File: src/rtl/volume_level_ctrl.sv
// volume_level_ctrl
//   Holds the 4-bit volume level that feeds the LED-bar / 7-segment display
//   decoder. Each raw push button goes through a two-flop synchroniser and a
//   debouncer. Debounced rising edges become one-cycle press events. A
//   three-state FSM (IDLE/DELAY/REPEAT) turns these events into single steps
//   and hold-to-repeat steps. The level saturates at 0 and MAX_LEVEL. The mute
//   button toggles the muted state and leaves the stored level unchanged.
//
// Ports
//   clk           system clock
//   rst_n         asynchronous active-low reset
//   btn_up        raw up button, asynchronous, active-high
//   btn_down      raw down button, asynchronous, active-high
//   btn_mute      raw mute button, asynchronous, active-high
//   volume_level  registered level to the display; 0 while muted
//   muted         registered mute state
//   level_changed registered one-cycle pulse when volume_level changes value
module volume_level_ctrl #(
  parameter int unsigned DEBOUNCE_CYCLES = 1_000_000,
  parameter int unsigned REPEAT_DELAY    = 50_000_000,
  parameter int unsigned REPEAT_PERIOD   = 10_000_000,
  parameter int unsigned MAX_LEVEL       = 9,
  parameter int unsigned INIT_LEVEL      = 0
) (
  input  logic       clk,
  input  logic       rst_n,
  input  logic       btn_up,
  input  logic       btn_down,
  input  logic       btn_mute,
  output logic [3:0] volume_level,
  output logic       muted,
  output logic       level_changed
);

  typedef enum logic [1:0] {IDLE, DELAY, REPEAT} state_t;
  typedef enum logic {DIR_UP, DIR_DOWN} dir_t;

  localparam int unsigned DB_W    = (DEBOUNCE_CYCLES > 2) ? $clog2(DEBOUNCE_CYCLES) : 1;
  localparam int unsigned RPT_MAX = (REPEAT_DELAY > REPEAT_PERIOD) ? REPEAT_DELAY : REPEAT_PERIOD;
  localparam int unsigned RPT_W   = (RPT_MAX > 2) ? $clog2(RPT_MAX) : 1;

  localparam logic [DB_W-1:0]  DB_LAST  = DB_W'(DEBOUNCE_CYCLES - 1);
  localparam logic [RPT_W-1:0] RD_LAST  = RPT_W'(REPEAT_DELAY - 1);
  localparam logic [RPT_W-1:0] RP_LAST  = RPT_W'(REPEAT_PERIOD - 1);
  localparam logic [3:0]       MAX_LVL  = 4'(MAX_LEVEL);
  localparam logic [3:0]       INIT_LVL = 4'(INIT_LEVEL);

  // Bit 0 = up, bit 1 = down, bit 2 = mute.
  logic [2:0] raw, sync1, sync2, deb, deb_d, press;

  assign raw   = {btn_mute, btn_down, btn_up};
  assign press = deb & ~deb_d;

  always_ff @(posedge clk or negedge rst_n) begin
    if (!rst_n) begin
      sync1 <= '0;
      sync2 <= '0;
      deb_d <= '0;
    end else begin
      sync1 <= raw;
      sync2 <= sync1;
      deb_d <= deb;
    end
  end

  // The counter runs only while the synchronised level differs from the
  // accepted level. A flip therefore needs DEBOUNCE_CYCLES consecutive
  // differing samples.
  for (genvar g = 0; g < 3; g++) begin : g_db
    logic            db_state;
    logic [DB_W-1:0] db_cnt;

    always_ff @(posedge clk or negedge rst_n) begin
      if (!rst_n) begin
        db_state <= 1'b0;
        db_cnt   <= '0;
      end else if (sync2[g] == db_state) begin
        db_cnt <= '0;
      end else if (db_cnt == DB_LAST) begin
        db_state <= ~db_state;
        db_cnt   <= '0;
      end else begin
        db_cnt <= db_cnt + 1'b1;
      end
    end

    assign deb[g] = db_state;
  end

  state_t           state, state_n;
  dir_t             dir, dir_n;
  logic [RPT_W-1:0] cnt, cnt_n;
  logic             step, unmute, dir_held;
  logic [3:0]       level, level_n, vol_n;
  logic             muted_n;

  assign dir_held = (dir == DIR_UP) ? deb[0] : deb[1];

  always_comb begin
    state_n = state;
    dir_n   = dir;
    cnt_n   = cnt;
    step    = 1'b0;
    unmute  = 1'b0;
    case (state)
      IDLE: begin
        // When a mute press arrives in the same cycle, the direction press is
        // dropped. A press is ignored while the opposite button is debounced
        // high. This also covers two presses arriving together.
        if (!press[2]) begin
          if (press[0] && !deb[1]) begin
            dir_n   = DIR_UP;
            cnt_n   = '0;
            state_n = DELAY;
            if (muted) unmute = 1'b1;
            else       step   = 1'b1;
          end else if (press[1] && !deb[0]) begin
            dir_n   = DIR_DOWN;
            cnt_n   = '0;
            state_n = DELAY;
            if (muted) unmute = 1'b1;
            else       step   = 1'b1;
          end
        end
      end
      DELAY: begin
        if (!dir_held) begin
          state_n = IDLE;
        end else if (cnt == RD_LAST) begin
          step    = 1'b1;
          cnt_n   = '0;
          state_n = REPEAT;
        end else begin
          cnt_n = cnt + 1'b1;
        end
      end
      REPEAT: begin
        if (!dir_held) begin
          state_n = IDLE;
        end else if (cnt == RP_LAST) begin
          step  = 1'b1;
          cnt_n = '0;
        end else begin
          cnt_n = cnt + 1'b1;
        end
      end
      default: state_n = IDLE;
    endcase
  end

  always_comb begin
    level_n = level;
    if (step) begin
      if (dir_n == DIR_UP) begin
        if (level < MAX_LVL) level_n = level + 4'd1;
      end else begin
        if (level != 4'd0) level_n = level - 4'd1;
      end
    end
    muted_n = muted;
    if (press[2])    muted_n = ~muted;
    else if (unmute) muted_n = 1'b0;
    vol_n = muted_n ? 4'd0 : level_n;
  end

  always_ff @(posedge clk or negedge rst_n) begin
    if (!rst_n) begin
      state         <= IDLE;
      dir           <= DIR_UP;
      cnt           <= '0;
      level         <= INIT_LVL;
      muted         <= 1'b0;
      volume_level  <= INIT_LVL;
      level_changed <= 1'b0;
    end else begin
      state         <= state_n;
      dir           <= dir_n;
      cnt           <= cnt_n;
      level         <= level_n;
      muted         <= muted_n;
      volume_level  <= vol_n;
      level_changed <= (vol_n != volume_level);
    end
  end

endmodule

File: config.mk
export PLATFORM = ihp-sg13g2
export DESIGN_NAME = volume_level_ctrl
export DESIGN_NICKNAME = d
export VERILOG_FILES = /design/src/rtl/volume_level_ctrl.sv
export SDC_FILE = /design/constraint.sdc
export NUM_CORES = 1
export LEC_CHECK = 0
export BUFFER_PORTS_ARGS = -buffer_cell sg13g2_buf_2
export CAP_MARGIN = 20
export CELL_PAD_IN_SITES_DETAIL_PLACEMENT = 1
export CELL_PAD_IN_SITES_GLOBAL_PLACEMENT = 1
export CORE_MARGIN = 17
export CORE_UTILIZATION = 47
export CTS_BUF_LIST = sg13g2_buf_8
export CTS_CLUSTER_DIAMETER = 80
export DETAILED_ROUTE_END_ITERATION = 6
export PLACE_DENSITY = 0.86
export SLEW_MARGIN = 20
export SYNTH_ARGS = -nofsm -noshare
export SYNTH_HDL_FRONTEND = slang
export SYNTH_SLANG_ARGS = --single-unit
File: constraint.sdc
create_clock -name clk -period 1.85 [get_ports clk]
set_clock_uncertainty 0.15 [all_clocks]
set_input_delay 0.2775 -clock clk [delete_from_list [all_inputs] [get_ports clk]]
set_output_delay 0.2775 -clock clk [all_outputs]
set_load 0.03 [all_outputs]
; ---- Word level (Yosys, flattened, before mapping)
; Cells that the tools add are included.
[totals]
ff_bits = 111
latchBits = 0
ramBits = 0
romBits = 0
input_bits = 5
out_inout_bits = 6
wordCells = 108
n_memories = 0
[classes]
add_sub_neg = 6
n_mul = 0
div_mod_pow = 0
n_lt_le_gt_ge = 1
n_eq_ne = 17
shifts = 0
n_mux = 47
bitwise = 9
n_reduce_logical = 12
[ops]
columns = operator, n
row1 = two-way mux 26 bit, 7
row2 = two-way mux 20 bit, 6
row3 = one-hot mux 26 bit (3 select lines), 1
row4 = adder 20 x 1 -> 20 bit (second input constant), 3
row5 = == test 20 bit (second input constant), 3
row6 = adder 26 x 1 -> 26 bit (second input constant), 1
row7 = == test 26 x 24 -> 1 bit (second input constant), 1
row8 = == test 26 bit (second input constant), 1
row9 = two-way mux 1 bit, 20
row10 = two-way mux 4 bit, 5
row11 = two-way mux 2 bit, 6
row12 = inequality test 2 bit (second input constant), 4
row13 = NOT 1 bit, 7
row14 = inequality test 3 bit (second input constant), 2
row15 = one-hot mux 2 bit (3 select lines), 1
row16 = AND reduction 2 bit, 3
row17 = AND reduction 5 bit, 1
row18 = adder 4 x 1 -> 4 bit (second input constant), 1
row19 = < comparator 4 bit (second input constant), 1
row20 = inequality test 4 bit, 1
row21 = AND reduction 4 bit, 1
row22 = nonzero test 4 bit, 1
row23 = subtractor 4 x 1 -> 4 bit (second input constant), 1
row24 = AND 3 bit, 1
row25 = other kinds (9), 13

; ---- Longest topological paths before layout
; Gate-level depths: netlist of run 1.
[depth]
depth_word = 11
mapped_depth = 12
depth_no_buf = 10

; ---- Least setup slack after synthesis of run 1
; No wires, ideal clock.
[synth_path]
kind = register -> register
from = register g_db[0].db_cnt[0]
to = register g_db[0].db_cnt[18]
setup_ns = 0.121
arrival_ns = 1.597
t_required_ns = 1.579
setup_slack_ns = -0.018
path_stages_with_launch = 12
path_buffers = 2
synth_period_minus_slack_ns = 1.868
cell_sequence = dfrbpq_1 -> and4_1 -> and3_2 -> buf_2 -> and4_1 -> buf_2 -> and4_1 -> nand4_1 -> nor2_2 -> nand3_1 -> xor2_1 -> nor2_1
[synth_between]
elab_chain_len = 3
word_cells_on_any_way = 4
[synth_rtl]
columns = item, line
row1 = "start, declared", 71  ; logic [DB_W-1:0] db_cnt;
row2 = "start signal, assigned", 83  ; db_cnt <= db_cnt + 1'b1;
row3 = adder 20 x 1 -> 20 bit or == test 20 bit (tied branches), "83, 79"
row4 = two-way mux 20 bit *, 79  ; end else if (db_cnt == DB_LAST) begin
row5 = two-way mux 20 bit *, 77  ; end else if (sync2[g] == db_state) begin
; Every way passes the cells marked *; elsewhere a longest branch is shown, timed or not.
; A chain may end at the register's enable or synchronous reset.

; ---- Worst setup path in the final report of run 1
[layout_path]
from = register cnt[20]
to = register level_changed
[layout_between]
elab_chain_len = 7
word_cells_on_any_way = 10
[layout_rtl]
columns = item, line
row1 = "start, declared", 92  ; logic [RPT_W-1:0] cnt, cnt_n;
row2 = "start signal, assigned", 178  ; cnt <= cnt_n;
row3 = == test 26 x 24 -> 1 bit or == test 26 bit (tied branches), "140, 129"
row4 = two-way mux 1 bit (on tied branches), "140, 129"
row5 = two-way mux 1 bit (on tied branches), "138, 127"
row6 = one-hot mux 1 bit (3 select lines) *, 105  ; case (state)
row7 = two-way mux 4 bit *, 153  ; if (step) begin
row8 = named net level_n[2], 94  ; logic [3:0] level, level_n, vol_n;
row9 = two-way mux 4 bit *, 163  ; vol_n = muted_n ? 4'd0 : level_n;
row10 = inequality test 4 bit *, 182  ; level_changed <= (vol_n != volume_level);
row11 = "end signal, assigned", 182
row12 = "end, declared", 32  ; output logic level_changed
; Mark *: on every way through the listed nets, which the timed path passes. The rest lies on a longest branch.

==> qor.csv, run 1 <==
stage,metric,value,unit
clocking,cts_buffers,17,
grt,grt_usage,7.108,%
outcome,violations,"max-fanout violations, negative setup slack",
logic_synthesis,synth_cell_types,36,
setup_path,worst-setup-path-type,reg -> reg,
sta,rsz0062_at_grt,true,
job,cap_viol_max_count,0,
logic_synthesis,ys_warn_count,1,
clocking,cts_tree,done,
clocking,cts-htree-levels,4,
sta,setup_tns,-0.05815,ns
routing,wire_per_inst,25.59,um
routing,wl_metal4,672,um
routing,viasPerCell,6.220,
finish,nFillCells,1409,
sta,fin_crit,1.894,ns
logic_synthesis,yosys-top-cells-area,"dfrbpq_1 (54%), xnor2_1 (6.9%), nor2_1 (6.5%), xor2_1 (4.2%), nand2_1 (2.8%)",
grt,grt-ovfl-total,0,
finish,num_antenna_cells,0,
placement,routabilityCongestion,0.4474,
sta,hold_viol_final,0,
logic_synthesis,netlist.area_leader.share,53.68,%
logic_synthesis,synth-seq-cells,111,
die,core_area,21030,sq um
grt,grt_pass1_wl,27500,um
logic_synthesis,synth.largest_area_cell,dfrbpq_1,
grt,grt_pass1_vias,4335,
hold_path,hp-class,reg -> reg,
outcome,status,"finished, violations left",
clocking,clockBufferDepth,2,
logic_synthesis,syn-num-nets,583,
sta,tightest_slew,0.5209,ns
power,totalPowerFinal,0.004583,W
die,die-area,32690,sq um
placement,place_hpwl,12630,um
routing,wirelength,18040,um
routing,vias,4385,
die,dieHeight,180.8,um
finish,drive_gt1_share,11.35,%
die,start_util,48.17,%
routing,drt-pass1-iter-count,4,
setup_path,critPathLaunchType,flop,
clocking,clock_sinks,111,
logic_synthesis,syn-cell-area,10130,sq um
finish,final-instance-count-excl-fill,705,
grt,antenna_found_initial,0,
die,num_rows,38,
sta,min_period_over_period,102.4,%
die,fp.dieW,180.8,um
routing,drtIter0Drc,251,
logic_synthesis,syn_area_per_cell,17.53,sq um
sta,slew_headroom,79.23,%
logic_synthesis,netlist_instances,578,
routing,antenna_left,0,
die,nWellTaps,0,
placement,dp_cells,626,
setup_path,slowest_stage,mux4_1,
logic_synthesis,synth-main-ff-cell,dfrbpq_1,
logic_synthesis,yosysMostFrequentCell,dfrbpq_1,
setup_path,crit_arrival,1.88,ns
sta,fmax,528.0,MHz
setup_path,slowest_delay,0.25,ns
logic_synthesis,seq_area_frac_synth,53.68,%
clocking,clock_latency,0.25,ns
power,power.density,400.3,nW/um^2
clocking,clk_pin_slew,0.03,ns
finish,layout.nets,711,
die,io-pin-count,11,
clocking,cts-root-buf,buf_8,
routing,drc,0,
setup_path,cp.required,1.83,ns
setup_path,cp_cell_sequence,nand3_1 -> nor2_2 -> nand4_1 -> buf_2 -> a21o_2 -> nand3_1 -> nand4_1 -> mux4_1 -> a21oi_1 -> or2_1,
sta,maxSlewViolCount,0,
sta,setup_violations,2,
routing,drt-metal2-wl,10840,um
power,leakagePower,575.8,nW
sta,setup_slack,-0.04379,ns
grt,grt_max_degree,17,
power,vdd.ir_drop.worst,0.004253,V
logic_synthesis,synth_common_cells,"dfrbpq_1 (111), nor2_1 (91), xnor2_1 (48), nand2_1 (39), xor2_1 (29)",
finish,syn_to_final_growth,13.02,%
setup_path,worst_setup_path_end_kind,flop,
routing,dr_wl_metal3,6530,um
sta,drv_fanout,1,
placement,placement.io_buffers,10,
setup_path,critPathMaxFanout,5,
## metal layers
metal	vias up	share of wire [%]	GRT usage (%)
Metal1	2290	-	-
Metal2	2006	60	20.18
Metal3	89	36	9.562
Metal4	0	3.7	0.01371
Metal5	-	0	0
## worst paths after layout
check,startpoint,end,slack [ns],cells past startpoint
setup / recovery,cnt[20],level_changed,-0.04,10
setup reg to reg,cnt[20],level_changed,-0.04,10
max in group asynchronous,rst_n,level[1],0.90,3
min in group asynchronous,rst_n,cnt[4],0.28,2
hold / removal,sync1[0],sync2[0],0.04,0
hold reg to reg,sync1[0],sync2[0],0.04,0
## power by group
group / total [W] / internal (W) / switching, W
Sequential: 0.00328 / 0.00327 / 0.00000944
Clock: 0.00122 / 0.000672 / 0.000551
Combinational: 0.0000842 / 0.0000261 / 0.0000580
Total: 0.00458 / 0.00396 / 0.000618
## sequential cells by signal (all words and copies together) (netlist names)
signal	flops
g_db.db_state	3
sync2	3
muted	1
dir	1
g_db.db_cnt	60
deb_d	3
sync1	3
volume_level	4
state	2
cnt	26
level	4
level_changed	1
## repair_timing
action                     in CTS  in global routing
setup buffers                   6                 52
resized for setup               4                 31
hold endpoints to repair        3                  0
setup endpoints to repair       9                 18
pin swaps                       7                 41
hold buffers                    3                  0
## placed cells by master, fill, tap and decap left out, types with 13 or more instances in the layout
cell type and n:
dfrbpq_2 15, nand3_1 27, xnor2_1 48, inv_1 28, buf_2 16, nor2_1 85
nor4_1 14, xor2_1 29, and4_1 17, nand2_1 39, dfrbpq_1 96, nand4_1 14
buf_1 121, nand2b_1 13, buf_8 17, o21ai_1 26
## stage by stage
stage / instance area [sq um] / hold WS [ns] / setup WS, ns / util, %
finish: 11450 / 0.04320 / -0.04379 / 54.44
global route: 11450 / 0.04732 / -0.1634 / 54.44
CTS: 10980 / 0.04392 / -0.04063 / 52.23
detailed placement: 10470 / 0.03477 / -0.06421 / 49.78
global placement: 10470 / 0.03410 / 0.003479 / 49.78
floorplan: 10130 / 0.03358 / 0.007245 / -
## worst max-delay path: cells and delay by family (launching register included)
kind            cells  cell delay, ns
simple gates        6            0.83
mux                 1            0.25
buf+inv             1            0.12
flops               1            0.23
compound gates      2            0.18
## cell type report
cell class                      instances  area [sq um]  area share [%]
Clock buffer                           17         401.0           3.502
Clock inverter                          1         5.443         0.04754
Inverter                               28         154.2           1.347
Multi-Input combinational cell        408          4351           38.00
Sequential cell                       111          5465           47.73
Timing Repair Buffer                  140          1072           9.366
## cells by family after synthesis
group | after synthesis | synth area share, %
and+or+nand+nor | 277 | 25.08
buffers and inverters | 59 | 4.012
muxes | 9 | 1.809
xor gates and xnor gates | 77 | 11.03
AOI/OAI and AO/OA | 45 | 4.388
DFF | 111 | 53.68
Power figures use the tool's default switching activity.
==> run 2, diff against run 1 <==
Settings changed: MAX_ROUTING_LAYER set to Metal4, SETUP_SLACK_MARGIN set to 0.1.
==> run 2 against run 1 <==
Effect of this change: the flow still finishes with violations (max-fanout violations, negative setup slack); sequential power about the same; first-iteration DRC count fell by 15%; wire length up 5.1%; combinational power is 7.4% higher; largest cell class unchanged; via count rose by 3.4%; clock-buffer cell count stayed put; critical endpoint unchanged; power grew 2.0%; die area stayed put; core utilization rose by 1.1 points; largest power group unchanged; sequential share of layout area shrank 0.93 points.
==> qor.csv, run 2 (synthesis gave the netlist of run 1 again) <==
stage,metric,value,unit,change
grt,grt_max_degree,17,,unchanged
routing,wirelength,18970,um,+5.1%
routing,drtIter0Drc,214,,-15%
die,start_util,48.17,%,unchanged
setup_path,slowest_delay,0.27,ns,+0.02 ns
setup_path,cp_top_family,simple AND/OR/NAND/NOR gates,,
power,leakagePower,560.7,nW,-2.6%
die,nWellTaps,0,,unchanged
sta,hold_viol_final,0,,unchanged
finish,final_area,11680,sq um,+2.1%
grt,grt-ovfl-total,0,,unchanged
die,core_area,21030,sq um,unchanged
sta,tightest_slew,0.4980,ns,-0.02286 ns
sta,setup_tns,-0.2206,ns,-0.1624 ns
sta,setup_violations,3,,+1
finish,top_register,g_db.db_cnt,,
routing,wire_per_inst,26.13,um,+2.1%
die,dieHeight,180.8,um,unchanged
grt,grt_usage,10.47,%,+3.4 points
sta,drv_fanout,1,,unchanged
setup_path,endpoint,level_changed,,
placement,placed_cell_area,10430,sq um,-0.36%
placement,placement.io_buffers,10,,unchanged
hold_path,hp-class,reg -> reg,,
die,num_rows,38,,unchanged
die,io-pin-count,11,,unchanged
finish,layout.area.seq,5469,sq um,about the same
setup_path,crit_cells,11,,+1
power,p_int,0.003990,W,+0.66%
clocking,cts_tree,done,,
routing,vias,4536,,+3.4%
finish,multi_input_area,4404,sq um,+1.2%
sta,min_period_over_period,109.2,%,+6.8 points
grt,grt_pass1_vias,4653,,+7.3%
clocking,clk_pin_slew,0.03,ns,about the same
finish,syn_to_final_growth,15.35,%,
routing,antenna_left,0,,unchanged
clocking,clock_latency,0.23,ns,-0.02 ns
placement,routabilityCongestion,0.5530,,+24%
setup_path,reg2reg_from,cnt[15],,
setup_path,startpoint,cnt[15],,
setup_path,worst_setup_path_end_kind,flop,,
routing,wl_metal4,625,um,-7.0%
routing,dr_wl_metal3,6632,um,+1.6%
job,cap_viol_max_count,0,,unchanged
outcome,violations,"max-fanout violations, negative setup slack",,
power,vdd.ir_drop.worst,0.01140,V,+170%
setup_path,rrSetupSlack,-0.17,ns,-0.13 ns
setup_path,r2r_cells,11,,+1
finish,num_antenna_cells,0,,unchanged
finish,largest_reg_flops,60,,unchanged
clocking,cts-root-buf,buf_8,,
grt,antenna_found_initial,0,,unchanged
setup_path,timing.rr.end,level_changed,,
finish,reg_top3,"g_db.db_cnt: 60 flops, cnt: 26 flops",,
setup_path,crit_arrival,1.98,ns,+0.10 ns
power,power.density,400.1,nW/um^2,about the same
finish,final_cell_mix,"buf_1 (115), dfrbpq_1 (94), nor2_1 (85)",,
finish,drive_gt1_share,14.05,%,+2.7 points
routing,viasPerCell,6.248,,+0.45%
setup_path,critPathMaxFanout,8,,+3
placement,place_hpwl,12250,um,-3.0%
clocking,cts-htree-levels,4,,unchanged
clocking,clockBufferDepth,2,,unchanged
routing,drc,0,,unchanged
finish,layout.nets,718,,+0.98%
power,power.switching,0.0006838,W,+11%
power,switching_share,14.63,%,+1.1 points
setup_path,path_buf_inv,2,,+1
power,p_comb_share,1.9,%,about the same
setup_path,cp.required,1.81,ns,-0.02 ns
sta,rsz0062_at_grt,true,,
die,die-area,32690,sq um,unchanged
power,totalPowerFinal,0.004675,W,+2.0%
placement,dp_slack,-0.1294,ns,-0.06519 ns
routing,drt-pass1-iter-count,5,,+1
clocking,cts_buffers,17,,unchanged
power,p_clk_share,28.0,%,+1.3 points
sta,setup_slack,-0.1697,ns,-0.1259 ns
setup_path,slowest_stage,dfrbpq_1,,
setup_path,cp_cell_sequence,nand3_1 -> nor2_1 -> nand4_1 -> buf_2 -> a21oi_2 -> o21ai_1 -> nand4_1 -> buf_2 -> mux4_1 -> a21oi_1 -> or2_1,,
routing,drt-metal2-wl,11710,um,+8.1%
sta,maxSlewViolCount,0,,unchanged
outcome,status,"finished, violations left",,
setup_path,critPathLaunchType,flop,,
finish,nFillCells,1393,,-1.1%
power,p_seq_share,70.0,%,-1.5 points
sta,fin_crit,2.020,ns,+0.1259 ns
sta,slew_headroom,80.14,%,+0.91 points
finish,final_util,55.57,%,+1.1 points
grt,grt_pass1_wl,29680,um,+7.9%
die,fp.dieW,180.8,um,unchanged
finish,final_common_cell,buf_1,,
clocking,clock_sinks,111,,unchanged
sta,fmax,495.1,MHz,-6.2%
setup_path,worst-setup-path-type,reg -> reg,,
-- run 2: layout make-up --
cell class / count / area share, %
Clock buffer: 17 / 3.432
Clock inverter: 15 / 0.6988
Inverter: 28 / 1.320
Multi-Input combinational cell: 408 / 37.69
Sequential cell: 111 / 46.80
Timing Repair Buffer: 147 / 10.06
-- run 2: how the worst min path moves through the flow --
stage,slack [ns],start,cells after the start,endpoint
6_report,0.05,sync1[0],0,sync2[0]
2_1_floorplan,0.03,sync1[0],0,sync2[0]
4_1_cts,0.05,sync1[0],0,sync2[0]
5_1_grt,0.06,sync1[0],0,sync2[0]
3_3_place_gp,0.04,sync1[0],0,sync2[0]
3_5_place_dp,0.04,sync1[0],0,sync2[0]
-- run 2: stage by stage --
stage | std cells | hold WS, ns
after floorplan | 578 | 0.03358
after global placement | 620 | 0.03907
after detailed placement | 620 | 0.04243
final | 726 | 0.05025
after global routing | 726 | 0.06286
after CTS | 693 | 0.05240
-- run 2: layer usage --
metal,part of all wire (%),track usage (%),vias up
Metal2,62,21.69,2127
Metal3,35,9.749,103
Metal4,3.3,0.1920,0
Metal5,0,-,-
Metal1,-,-,2306
-- run 2: worst reg2reg max path: cells and delay by family (launching register included) --
family	cells	stage delay [ns]
AO/OA/AOI/OAI	3	0.33
buffers and inverters	2	0.26
AND/OR/NAND/NOR	5	0.69
flip-flops	1	0.27
multiplexers	1	0.22
-- run 2: power by group through the flow --
stage	Clock, W	Sequential [W]	Combinational, W
floorplan	0	0.00331	0.0000237
global route	0.00142	0.00327	0.000101
global placement	0	0.00331	0.0000717
finish	0.00131	0.00327	0.0000904
detailed placement	0	0.00331	0.0000756
CTS	0.00133	0.00327	0.0000812
-- run 2: what timing repair did --
item,CTS,global route
endpoints found under the setup margin,19,32
pin swaps,28,33
hold buffers,3,0
hold endpoints to repair,3,0
setup buffers,38,33
resized for setup,19,39
